## src/rtl/alu_pipe.sv

```systemverilog
// Pipelined ALU with valid/ready handshakes on both sides, registered result and
// {N,Z,C,V} flags, optional signed saturation and an iterative shift-add multiplier.
module alu_pipe #(
  parameter int WIDTH    = 8,
  parameter bit SAT_MODE = 1'b0
) (
  input  logic             in_clock,
  input  logic             in_reset_n,
  input  logic             in_valid,
  output logic             out_ready,
  input  logic [WIDTH-1:0] in_lhs,
  input  logic [WIDTH-1:0] in_rhs,
  input  logic [2:0]       in_function,
  output logic             out_valid,
  input  logic             in_result_ready,
  output logic [WIDTH-1:0] out_result,
  output logic [3:0]       out_flags
);

  localparam int SW = $clog2(WIDTH);

  localparam logic [2:0] OP_ADD = 3'b000;
  localparam logic [2:0] OP_SUB = 3'b001;
  localparam logic [2:0] OP_AND = 3'b010;
  localparam logic [2:0] OP_OR  = 3'b011;
  localparam logic [2:0] OP_XOR = 3'b100;
  localparam logic [2:0] OP_SHL = 3'b101;
  localparam logic [2:0] OP_SHR = 3'b110;
  localparam logic [2:0] OP_MUL = 3'b111;

  typedef enum logic {IDLE, MUL} state_t;

  state_t               state_reg;
  logic [2*WIDTH-1:0]   mcand_reg;
  logic [2*WIDTH-1:0]   prod_reg;
  logic [WIDTH-1:0]     mplier_reg;
  logic [SW-1:0]        count_reg;
  logic [2*WIDTH-1:0]   prod_next;

  logic [WIDTH:0]       add_full;
  logic [WIDTH:0]       sub_full;
  logic [WIDTH:0]       shl_full;
  logic [SW-1:0]        shamt;
  logic [WIDTH-1:0]     alu_res;
  logic                 alu_c;
  logic                 alu_v;

  assign out_ready = in_reset_n && (state_reg == IDLE) && (!out_valid || in_result_ready);

  always_comb begin
    shamt    = in_rhs[SW-1:0];
    add_full = {1'b0, in_lhs} + {1'b0, in_rhs};
    // Adding the two's complement of rhs leaves carry set exactly when lhs >= rhs.
    sub_full = {1'b0, in_lhs} + {1'b0, ~in_rhs} + (WIDTH+1)'(1);
    shl_full = {1'b0, in_lhs} << shamt;
    alu_res  = '0;
    alu_c    = 1'b0;
    alu_v    = 1'b0;
    case (in_function)
      OP_ADD: begin
        alu_res = add_full[WIDTH-1:0];
        alu_c   = add_full[WIDTH];
        alu_v   = (in_lhs[WIDTH-1] == in_rhs[WIDTH-1]) && (alu_res[WIDTH-1] != in_lhs[WIDTH-1]);
      end
      OP_SUB: begin
        alu_res = sub_full[WIDTH-1:0];
        alu_c   = sub_full[WIDTH];
        alu_v   = (in_lhs[WIDTH-1] != in_rhs[WIDTH-1]) && (alu_res[WIDTH-1] != in_lhs[WIDTH-1]);
      end
      OP_AND: alu_res = in_lhs & in_rhs;
      OP_OR:  alu_res = in_lhs | in_rhs;
      OP_XOR: alu_res = in_lhs ^ in_rhs;
      OP_SHL: begin
        alu_res = shl_full[WIDTH-1:0];
        alu_c   = shl_full[WIDTH];
      end
      OP_SHR: alu_res = in_lhs >> shamt;
      default: alu_res = '0;
    endcase
    // Overflow direction follows the lhs sign for both ADD and SUB.
    if (SAT_MODE && alu_v) begin
      alu_res = in_lhs[WIDTH-1] ? {1'b1, {(WIDTH-1){1'b0}}} : {1'b0, {(WIDTH-1){1'b1}}};
    end
  end

  assign prod_next = prod_reg + (mplier_reg[0] ? mcand_reg : '0);

  always_ff @(posedge in_clock or negedge in_reset_n) begin
    if (!in_reset_n) begin
      state_reg  <= IDLE;
      mcand_reg  <= '0;
      prod_reg   <= '0;
      mplier_reg <= '0;
      count_reg  <= '0;
      out_valid  <= 1'b0;
      out_result <= '0;
      out_flags  <= '0;
    end else begin
      case (state_reg)
        IDLE: begin
          if (out_valid && in_result_ready) begin
            out_valid <= 1'b0;
          end
          if (in_valid && out_ready) begin
            if (in_function == OP_MUL) begin
              state_reg  <= MUL;
              mcand_reg  <= {{WIDTH{1'b0}}, in_lhs};
              mplier_reg <= in_rhs;
              prod_reg   <= '0;
              count_reg  <= '0;
              out_valid  <= 1'b0;
            end else begin
              out_valid  <= 1'b1;
              out_result <= alu_res;
              out_flags  <= {alu_res[WIDTH-1], alu_res == '0, alu_c, alu_v};
            end
          end
        end
        MUL: begin
          prod_reg   <= prod_next;
          mcand_reg  <= mcand_reg << 1;
          mplier_reg <= mplier_reg >> 1;
          count_reg  <= count_reg + SW'(1);
          if (count_reg == SW'(WIDTH-1)) begin
            state_reg  <= IDLE;
            out_valid  <= 1'b1;
            out_result <= prod_next[WIDTH-1:0];
            out_flags  <= {prod_next[WIDTH-1], prod_next[WIDTH-1:0] == '0, 1'b0,
                           |prod_next[2*WIDTH-1:WIDTH]};
          end
        end
        default: state_reg <= IDLE;
      endcase
    end
  end

endmodule

```

## config.mk

```make
export PLATFORM = asap7
export DESIGN_NAME = alu_pipe
export DESIGN_NICKNAME = d
export VERILOG_FILES = /design/src/rtl/alu_pipe.sv
export SDC_FILE = /design/constraint.sdc
export NUM_CORES = 1
export LEC_CHECK = 0
export ABC_CLOCK_PERIOD_IN_PS = 1085
export BUFFER_PORTS_ARGS = -buffer_cell BUFx2_ASAP7_75t_R
export CORE_UTILIZATION = 30
export CORNER = WC
export CTS_CLUSTER_DIAMETER = 30
export DETAILED_ROUTE_END_ITERATION = 8
export PLACE_DENSITY_LB_ADDON = 0.2
export RECOVER_POWER = 100
export SLEW_MARGIN = 20
export SYNTH_ARGS = -nofsm -noshare
export SYNTH_HDL_FRONTEND = slang
export SYNTH_SLANG_ARGS = --single-unit
```

## constraint.sdc

```tcl
# times in ps, capacitances in fF
create_clock -name in_clock -period 1085 [get_ports in_clock]
set_input_delay 217 -clock in_clock [delete_from_list [all_inputs] [get_ports in_clock]]
set_output_delay 217 -clock in_clock [all_outputs]
set_load 0.5 [all_outputs]
```

# ---- Word level (Yosys, flattened, before mapping)
# Cells that the tools add are included.
dict set report op_classes {
  n_addsub 5
  mul 0
  n_div 0
  magnitude_cmp 0
  eq_ne 17
  shift 2
  muxes 33
  bitwise 5
  reduce_logical 15
}
# cell n
set op_table {}
lappend op_table {{two-way mux 16 bit} 5}
lappend op_table {{one-hot mux 16 bit (2 select lines)} 2}
lappend op_table {{one-hot mux 8 bit (7 select lines)} 1}
lappend op_table {{two-way mux 8 bit} 5}
lappend op_table {{one-hot mux 8 bit (2 select lines)} 2}
lappend op_table {{adder 8 x 8 -> 9 bit} 2}
lappend op_table {{adder 16 bit} 1}
lappend op_table {{logical NOT 8 bit} 2}
lappend op_table {{equality test 3 bit, second input constant} 5}
lappend op_table {{two-way mux 4 bit} 3}
lappend op_table {{adder 9 x 1 -> 9 bit, second input constant} 1}
lappend op_table {{left shift 8 x 3 -> 9 bit} 1}
lappend op_table {{AND 8 bit} 1}
lappend op_table {{NOT 8 bit} 1}
lappend op_table {{OR 8 bit} 1}
lappend op_table {{one-hot mux 4 bit (2 select lines)} 1}
lappend op_table {{OR reduction 8 bit} 1}
lappend op_table {{>> shifter 8 x 3 -> 8 bit} 1}
lappend op_table {{bitwise XOR 8 bit} 1}
lappend op_table {{two-way mux 1 bit} 7}
lappend op_table {{equality test 3 x 2 -> 1 bit, second input constant} 2}
lappend op_table {{logical AND 1 bit} 6}
lappend op_table {{two-way mux 3 bit} 2}
lappend op_table {{inequality test 2 x 1 -> 1 bit, second input constant} 3}
lappend op_table {{15 further kinds} 20}
dict set report word_totals {
  ff_bits 57
  latch_bits 0
  ram_bits 0
  mem_bits_ro 0
  inputBits 23
  output_inout_bits 14
  mem_count 0
}

# ---- Logic depth before layout (Yosys ltp)
# Gate-level depths: netlist of run 1.
dict set report logic_depth {
  word_depth 9
  depth_mapped 15
}

# ---- Worst setup path before layout of run 1
# OpenSTA, ideal clock, no wires.
dict set report synth_path {
  path_type {register to register}
  from {register mplier_reg[0]}
  to {register out_flags[0]}
  arrival_time_ps 781.4
  path_slack_ps 292.6
  stages_incl_launch_ff 16
  n_path_buf 4
  cell_sequence {DFFASRHQNx1 -> BUFx12f -> BUFx12f -> BUFx3 -> BUFx2 -> OR3x1 -> FAx1 -> INVx1 -> AO21x1 -> AO221x1 -> AO21x1 -> AND4x1 -> OR4x1 -> AO211x2 -> OR5x1 -> AO31x2}
}
dict set report synth_between {
  elab_chain_len 5
}
# item line_no
set synth_lines {}
lappend synth_lines {{from (decl)} 36} ;# logic [WIDTH-1:0] mplier_reg;
lappend synth_lines {{from (signal assigned)} 108} ;# mplier_reg <= in_rhs;
lappend synth_lines {{from (signal assigned)} 122} ;# mplier_reg <= mplier_reg >> 1;
lappend synth_lines {{two-way mux 16 bit} 86} ;# assign prod_next = prod_reg + (mplier_reg[0] ? mcand_reg : '0);
lappend synth_lines {{adder 16 bit} 86}
lappend synth_lines {{OR reduction 8 bit} 129} ;# |prod_next[2*WIDTH-1:WIDTH]};
lappend synth_lines {{two-way mux 4 bit} 124} ;# if (count_reg == SW'(WIDTH-1)) begin
lappend synth_lines {{one-hot mux 4 bit (2 select lines)} 99} ;# case (state_reg)
lappend synth_lines {{to (signal assigned)} 115} ;# out_flags <= {alu_res[WIDTH-1], alu_res == '0, alu_c, alu_v};
lappend synth_lines {{to (signal assigned)} 128} ;# out_flags <= {prod_next[WIDTH-1], prod_next[WIDTH-1:0] == '0, 1'b0,
lappend synth_lines {{to (decl)} 17} ;# output logic [3:0] out_flags
# No other way between the ends. The select of a mux whose other input is x is not followed.
# A chain may end at the register's enable or synchronous reset.

# ---- Worst setup path after layout of run 1
# Ends and elaborated chain as after synthesis.

==> results of run 1 <==
==> placed cells by master, fill, tap and decap left out, types with 15 or more instances in the layout <==
master,instances
NOR2x1,34
OA211x2,18
OR3x1,26
OAI21x1,21
AND3x1,22
INVx1,66
TIEHIx1,56
OR2x2,31
XNOR2x2,24
AOI221x1,15
AO21x1,59
AND2x2,30
MAJx2,19
DFFASRHQNx1,56
AO32x1,17
OA21x2,24
AO221x1,17
NAND2x1,23
BUFx2,42
AOI21x1,18
==> routing by layer <==
metal,GRT usage,vias to the layer above
M7,0,-
M6,0,0
M5,0.0137,0
M4,0.0133,37
M3,0.156,355
M2,0.170,3999
M1,-,2463
==> how the worst min path moves through the flow <==
stage                             start       endpoint  depth (start not counted)
after floorplan           out_result[0]  out_result[0]                          1
after global placement    out_result[0]  out_result[0]                          1
after detailed placement  out_result[0]  out_result[0]                          1
after CTS                 out_result[0]  out_result[0]                          1
after global routing      out_result[0]  out_result[0]                          1
final                     out_result[0]  out_result[0]                          1
==> power breakdown <==
group | internal, mW | total, mW | switching, mW
registers | 0.0789 | 0.109 | 0.0303
logic | 0.130 | 0.264 | 0.134
clock network | 0.00817 | 0.0246 | 0.0164
==> cell usage after synthesis (all sizes together), types with 3 or more instances <==
cell type / number
AO22: 8
NAND3: 3
AO21: 59
XNOR2: 25
OAI21: 21
OR2: 31
DFFASRHQN: 56
AOI21: 18
OA211: 18
OR3: 26
AND2: 30
INV: 67
OA22: 6
AO211: 8
AO222: 3
AND4: 11
NOR3: 5
AND5: 5
XOR2: 7
NAND2: 23
AOI211: 5
OR5: 7
OR4: 9
NOR2: 34
FA: 3
OA21: 24
AO31: 5
AOI221: 15
AO32: 17
BUF: 54
MAJ: 19
AO221: 17
AND3: 22
==> per-stage QoR <==
stage                     area, um2  power (mW)
final                          90.9       0.398
after global routing           90.9       0.417
after CTS                      90.9       0.399
after detailed placement       90.1       0.375
after global placement         90.1       0.374
after floorplan                87.8       0.344
==> critical path, cell delays in order, from the launching register on <==
cell and delay, ps:
DFFASRHQNx1 114, BUFx2 147, NOR3x1 85, OR4x2 97, OA22x2 54, OA221x2 57
OA211x2 59, XNOR2x1 35, AO21x1 36, OR5x1 84, AO31x2 37
==> final cells by class <==
class,instances,area share
repair buffers,42,0.0339
flip-flops and latches,56,0.234
tie cells,56,0.0270
inverters,67,0.0324
multi-input cells,490,0.625
clock buffers,6,0.00642
clock inverters,2,0.00209
well taps,124,0.0398
==> kinds of logic (layout without fill, tap and decap cells) <==
family                     count (synthesis)  after routing  synth area share
AOI/OAI and AO/OA                        230            230             0.341
and+or+nand+nor                          206            206             0.227
buffers and inverters                    121            117            0.0864
DFF                                       56             56             0.249
xor gates and xnor gates                  32             32            0.0602
adders and majority gates                 22             22            0.0364
other                                      1             56          0.000512
==> flow_summary.yaml, run 1 <==
outcome:
  outcome: "completed"
drt:
  drtPass1Iterations: 4
  routed-wl-m4_um: 138
  drt-m2-wl_um: 873
  dr_total_vias: 6854
  first_iter_violations: 134
  drc_errors: 0
  route.m3.wl_mm: 1.13
  wl_per_cell_um: 2.59
  vias_per_cell: 8.13
  postRouteAntennaNets: 0
  top_layer: "M5"
  drt-total-wl_mm: 2.18
worst_setup_path:
  r2r_slack_ps: 260
  critPathLaunchType: "flop"
  cp-end-kind: "flop"
  r2r-end: "out_flags[0]"
  endpoint: "out_flags[0]"
  worstPathMaxFanout: 42
  crit_arrival_ps: 914
  critical_path_class: "flop to flop"
  cp.required_ps: 1173
  worstSetupStartpoint: "mplier_reg[0]"
  reg2reg_depth: 10
  r2r_start: "mplier_reg[0]"
floorplanning:
  fp.dieArea_um2: 356
  ioPinCount: 37
  placementRows: 62
  start_util: 0.303
  coreArea_um2: 282
  die_h_um: 18.9
  die-width_um: 18.9
synthesis:
  synth_warnings: 1
  synthCells: 668
  avgSynthCellArea_um2: 0.128
  ys_types: 44
  synth_flop_cell: "DFFASRHQNx1"
  ys_ff_latch: 56
  synth_top_cell_by_area: "DFFASRHQNx1"
  synthTopCellsByArea: "DFFASRHQNx1 (25%), AO21x1 (6.0%), XNOR2x2 (4.5%)"
  synth_area_um2: 85.4
  synth-seq-area-share: 0.249
  yosysTopAreaCellShare: 0.249
  async_flop_share: 1.00
grt:
  grt_pass1_wl_mm: 3.38
  grt-ovfl-total: 0
  grt_max_degree: 43
  grt_pass1_vias: 6103
  grt_use_total: 0.0732
placed_design:
  dp_cells: 835
  hpwl_mm: 1.66
  gp_congestion: 0.575
  dp_worst_setup_slack_ps: 233
  port-buffer-count: 36
power_and_ir_drop:
  powerDensity_nw_per_um2: 4380
  p_leak_nw: 825
  vdd_drop_max_uv: 1040
cts:
  ctsRootBufferMaster: "BUFx4"
  post-cts-setup-buffer-count: 0
  post_cts_resize_count: 0
  htree_levels: 2
  cts_made_buffers: 5
  clock_path_buffers: 2
  hold_buffers: 0
  clock_latency_ps: 91
  clkTransAtPathRegs_ps: 52
  clock_sinks: 56
  cts_tree: "done"
sta:
  finalSetupViolations: 0
  slew_violations: 0
  finalHoldWorstSlack_ps: 81.7
  final.setup.tns_ps: 0
  fin_crit_sh: 0.761
  fmaxAchievable_mhz: 1210
  period_minus_slack_ps: 825
  finalHoldViolCount: 0
  slew_headroom: 0.135
  skew_ps: 8.24
  rsz0062_at_grt: "no"
  layout_setup_ws_ps: 260
  worst-slew-pin-transition_ps: 277
final_layout:
  nFillCells: 1325
  nNetsFinal: 744
  antenna_cells: 0
  utilization: 0.322
  drive_gt1_frac: 0.320
  multi_input_area_um2: 56.8
  layout.area.seq_um2: 21.2
  layout.cells.non_filler: 843
  syn2layout_area_growth_pct: 6.37
hold_path:
  worstHoldPathType: "flop to flop"
flow_run:
  drv_cap: 0
(Power assumes the default switching activity.)
==> run 2, diff against run 1 <==
ABC_AREA = 1   (was unset)
ABC_CLOCK_PERIOD_IN_PS = 790   (was 1085)
clock period = 790 ps   (was 1085 ps; I/O delays follow)
==> run 2 against run 1 <==
  * Sequential share of layout area is 2.0 points lower
  * Cell count grew 17%
  * Synthesized area grew 8.7%
  * Clock power grew 36%
  * Largest cell class unchanged
  * Synthesized cell count up 18%
  * Critical path type unchanged
  * Fmax rose by 26%
  * Critical path depth increased by 3
  * Power up 52%
  * Routed wire length rose by 1.1%
  * Flip-flop and latch count did not move
  * Global-route usage shrank 0.24 points
==> flow_summary.yaml, run 2 <==
synthesis:
  synthCells: 787
  ys_ff_latch: 56
  synth.most_common_cell: "NAND2x1"
  synth_top_cell_by_area: "DFFASRHQNx1"
  synth_warnings: 1
  ys_types: 37
  synth_area_um2: 92.8
  synthTopCellsByArea: "DFFASRHQNx1 (23%), NAND2x1 (12%), NOR2x1 (8.8%)"
  synth_flop_cell: "DFFASRHQNx1"
  async_flop_share: 1.00
  yosysTopAreaCellShare: 0.229
  avgSynthCellArea_um2: 0.118
  synth-seq-area-share: 0.229
  synth.top_cells.by_count: "NAND2x1 (126), INVx1 (105), NOR2x1 (93)"
sta:
  slew_headroom: 0.313
  finalHoldWorstSlack_ps: 61.7
  rsz0062_at_grt: "no"
  final.setup.tns_ps: 0
  fin_crit_sh: 0.830
  layout_setup_ws_ps: 134
  skew_ps: 7.36
  period_minus_slack_ps: 656
  finalSetupViolations: 0
  fmaxAchievable_mhz: 1530
  finalHoldViolCount: 0
  worst-slew-pin-transition_ps: 220
  slew_violations: 0
final_layout:
  nFillCells: 1567
  layout_commonest_cell: "NAND2x1"
  layout.area.seq_um2: 21.2
  syn2layout_area_growth_pct: 6.94
  drive_gt1_frac: 0.191
  nNetsFinal: 882
  final_cell_mix: "NAND2x1 (130), INVx1 (107), NOR2x1 (95)"
  multi_input_area_um2: 62.5
  antenna_cells: 0
placed_design:
  dp_worst_setup_slack_ps: 125
  gp_congestion: 0.545
  port-buffer-count: 36
  hpwl_mm: 1.83
floorplanning:
  coreArea_um2: 303
  ioPinCount: 37
  die-width_um: 19.6
  fp.dieArea_um2: 384
  start_util: 0.306
  die_h_um: 19.6
  placementRows: 64
cts:
  ctsRootBufferMaster: "BUFx4"
  clock_latency_ps: 89
  clock_sinks: 56
  clock_path_buffers: 2
  htree_levels: 2
  cts_tree: "done"
  clkTransAtPathRegs_ps: 48
  cts_made_buffers: 5
  post-cts-setup-buffer-count: 0
  hold_buffers: 0
  post_cts_resize_count: 0
drt:
  dr_total_vias: 6602
  drt-m2-wl_um: 963
  drtPass1Iterations: 3
  top_layer: "M5"
  first_iter_violations: 101
  wl_per_cell_um: 2.24
  routed-wl-m4_um: 115
  postRouteAntennaNets: 0
  drt-total-wl_mm: 2.21
  route.m3.wl_mm: 1.10
  drc_errors: 0
  vias_per_cell: 6.70
grt:
  grt_pass1_wl_mm: 3.39
  grt_max_degree: 48
  grt_pass1_vias: 6109
  grt-ovfl-total: 0
  grt_use_total: 0.0708
power_and_ir_drop:
  total_power_uw: 603
  p_leak_nw: 896
  powerDensity_nw_per_um2: 6080
  vdd_drop_max_uv: 1520
worst_setup_path:
  crit_arrival_ps: 719
  path_cells: "BUFx6f, NOR2x1, XOR2x2, NAND2x1, NOR2x1, INVx1, AOI21x1, NOR2x1, NAND2x1, AOI21x1, NAND2x1, OAI21x1, NAND2x2"
  cp.depth: 13
  worstPathMaxFanout: 23
  slowest_stage: "DFFASRHQNx1"
  critPathLaunchType: "flop"
  critical_path_class: "flop to flop"
  cp_num_buf_inv: 2
  slowest_delay_ps: 147
  cp-end-kind: "flop"
  reg2reg_depth: 13
  cpLargestDelayFamily: "simple AND/OR/NAND/NOR gates"
  cp.required_ps: 854
hold_path:
  worstHoldPathType: "input port to async pin"
flow_run:
  drv_cap: 0
outcome:
  outcome: "completed"
-- run 2: worst reg2reg max path, stage by stage (launching register included) --
cell and delay (ps):
DFFASRHQNx1 147, BUFx6f 83, NOR2x1 65, XOR2x2 73, NAND2x1 32, NOR2x1 35
INVx1 22, AOI21x1 32, NOR2x1 26, NAND2x1 27, AOI21x1 21, NAND2x1 26
OAI21x1 24, NAND2x2 19
-- run 2: stage by stage --
step / cells / utilization / area [um2]
finish: 985 / 0.327 / 99.3
global route: 985 / 0.327 / 99.3
CTS: 983 / 0.328 / 99.6
detailed placement: 975 / 0.326 / 98.8
global placement: 975 / 0.326 / 98.8
floorplan: 842 / - / 95.2
-- run 2: area by class of cell --
cell class / instances / share of cell area
tap: 128 / 0.0376
clock inverter: 1 / 0.00103
multi-input combinational: 577 / 0.630
timing repair buffer: 48 / 0.0360
sequential: 56 / 0.214
clock buffer: 7 / 0.00661
inverter: 112 / 0.0502
tie: 56 / 0.0247
-- run 2: routing by layer --
layer | GRT usage | vias to the layer above
M2 | 0.171 | 3744
M1 | - | 2604
M3 | 0.146 | 235
M6 | 0 | 0
M7 | 0 | -
M4 | 0.0131 | 19
M5 | 0.0113 | 0
-- run 2: path summary, 6_finish.rpt --
| check | start | end | slack [ps] |
|---|---|---|---|
| worst min-delay path | in_reset_n | out_result[7] | 62 |
| max in group asynchronous | in_reset_n | mcand_reg[3] | 507 |
| worst min register to register | mplier_reg[2] | mplier_reg[2] | 82 |
| worst max-delay path | mplier_reg[0] | out_flags[0] | 134 |
| min in group in_clock | mplier_reg[2] | mplier_reg[2] | 82 |
| worst max register to register | mplier_reg[0] | out_flags[0] | 134 |
-- run 2: report_power, final --
group	switching, mW	internal [mW]	leakage, nW
Sequential	0.0315	0.106	132
Combinational	0.258	0.174	751
Clock	0.0218	0.0116	11.9
Total	0.311	0.292	896
-- run 2: cell families (layout without fill, tap and decap cells) --
logic type      after synthesis  in the layout  share of synthesized area
simple gates                320            320                      0.335
compound gates              215            215                      0.269
buf+inv                     153            168                     0.0933
flops                        56             56                      0.229
xor+xnor                     37             37                     0.0639
fa+ha+maj                     5              5                    0.00942
other cells                   1             56                   0.000471
==> run 3, diff against run 2 <==
ABC_CLOCK_PERIOD_IN_PS = 590   (was 790)
clock period = 590 ps   (was 790 ps; I/O delays follow)
==> run 3 against run 2 <==
  * The flow now finishes with violations (slew limit)
  * Non-clock buffer count rose by 37
  * Fmax rose by 15%
  * Cell count rose by 3.8%
  * Critical endpoint is now out_flags[2]
==> flow_summary.yaml, run 3 (synthesis gave the netlist of run 2 again) <==
outcome:
  outcome: "complete, but fails checks"
  violations: "slew limit"
sta:
  finalHoldViolCount: 0
  slew_violations: 57
  skew_ps: 8.34
  fin_crit_sh: 0.964
  layout_setup_ws_ps: 21.4
  period_minus_slack_ps: 569
  finalSetupViolations: 0
  slew_headroom: -0.271
  final.setup.tns_ps: 0
  fmaxAchievable_mhz: 1760
  worst-slew-pin-transition_ps: 407
  finalHoldWorstSlack_ps: 78.2
drt:
  first_iter_violations: 95
  drtPass1Iterations: 4
  drc_errors: 0
  postRouteAntennaNets: 0
  dr_total_vias: 6699
  drt-total-wl_mm: 2.23
  vias_per_cell: 6.55
  wl_per_cell_um: 2.18
cts:
  cts_tree: "done"
  ctsRootBufferMaster: "BUFx4"
  clkTransAtPathRegs_ps: 45
  cts_made_buffers: 5
  clock_latency_ps: 93
  clock_sinks: 56
  clock_path_buffers: 2
  htree_levels: 2
  hold_buffers: 0
final_layout:
  nNetsFinal: 919
  layout.cells.non_filler: 1022
  multi_input_area_um2: 63.0
  syn2layout_area_growth_pct: 10.7
  nFillCells: 1592
  antenna_cells: 0
  layout.area.seq_um2: 21.2
  layout_commonest_cell: "NAND2x1"
  drive_gt1_frac: 0.234
  final_cell_mix: "NAND2x1 (125), INVx1 (106), NOR2x1 (93)"
floorplanning:
  die_h_um: 19.6
  fp.dieArea_um2: 384
  placementRows: 64
  die-width_um: 19.6
  start_util: 0.306
  ioPinCount: 37
  coreArea_um2: 303
grt:
  grt_pass1_vias: 6243
  grt_pass1_wl_mm: 3.45
  grt_use_total: 0.0721
  grt-ovfl-total: 0
  grt_max_degree: 57
worst_setup_path:
  critical_path_class: "flop to flop"
  cp.required_ps: 652
  cp-end-kind: "flop"
  r2r_start: "mplier_reg[0]"
  critPathLaunchType: "flop"
  worstPathMaxFanout: 14
  crit_arrival_ps: 631
  worstSetupStartpoint: "mplier_reg[0]"
placed_design:
  port-buffer-count: 36
  hpwl_mm: 1.91
  dp_worst_setup_slack_ps: 17.4
  gp_congestion: 0.577
  dp_cells: 1010
power_and_ir_drop:
  powerDensity_nw_per_um2: 8150
  vdd_drop_max_uv: 2070
  p_leak_nw: 956
hold_path:
  min_from: "in_rhs[7]"
  worstHoldPathType: "input port to flop"
flow_run:
  drv_cap: 0
[run 3: metrics by stage]
step	area, um2	utilization	power, mW
3_3_place_gp	101	0.335	0.788
5_1_grt	103	0.339	0.879
2_1_floorplan	95.2	-	0.708
3_5_place_dp	101	0.335	0.786
6_report	103	0.339	0.837
4_1_cts	102	0.338	0.837
[run 3: layout make-up]
type,count,area share
repair buffers,85,0.0626
clock buffers,7,0.00837
clock inverters,1,0.000710
flip-flops and latches,56,0.207
inverters,112,0.0487
well taps,128,0.0363
multi-input cells,577,0.613
tie cells,56,0.0238
[run 3: what timing repair did]
item | CTS | global route
setup buffers | 0 | 4
resized for setup | 0 | 2
endpoints found under the setup margin | 0 | 1
[run 3: final timing paths]
path	to	slack, ps	cells after the start
setup reg to reg	out_flags[2]	21	13
hold / removal	out_flags[1]	78	4
max in group asynchronous	mplier_reg[4]	360	2
setup / recovery	out_flags[2]	21	13
min in group asynchronous	prod_reg[15]	131	2
hold reg to reg	mplier_reg[7]	83	1
[run 3: metal layers]
layer | vias to the layer above | GRT usage | routed length (um)
M1 | 2678 | - | -
M2 | 3768 | 0.180 | 999
M3 | 226 | 0.145 | 1090
M4 | 27 | 0.0104 | 99
M5 | 0 | 0.0136 | 35
M6 | 0 | 0 | 0
M7 | - | 0 | 0
[run 3: worst max-delay path: stages (launching register included)]
cell         delay, ps
DFFASRHQNx1        100
BUFx6f              43
BUFx6f              43
NOR2x1              23
NAND2x1             34
NAND2x2             41
NOR2x2              30
AOI21x1             38
BUFx2               42
XOR2x2              44
NOR2x1              19
AND3x1              39
AOI21x1             21
AOI21x1             20
[run 3: power breakdown]
group	internal, mW	switching, mW
Combinational	0.248	0.356
Sequential	0.143	0.0383
Clock	0.0216	0.0295
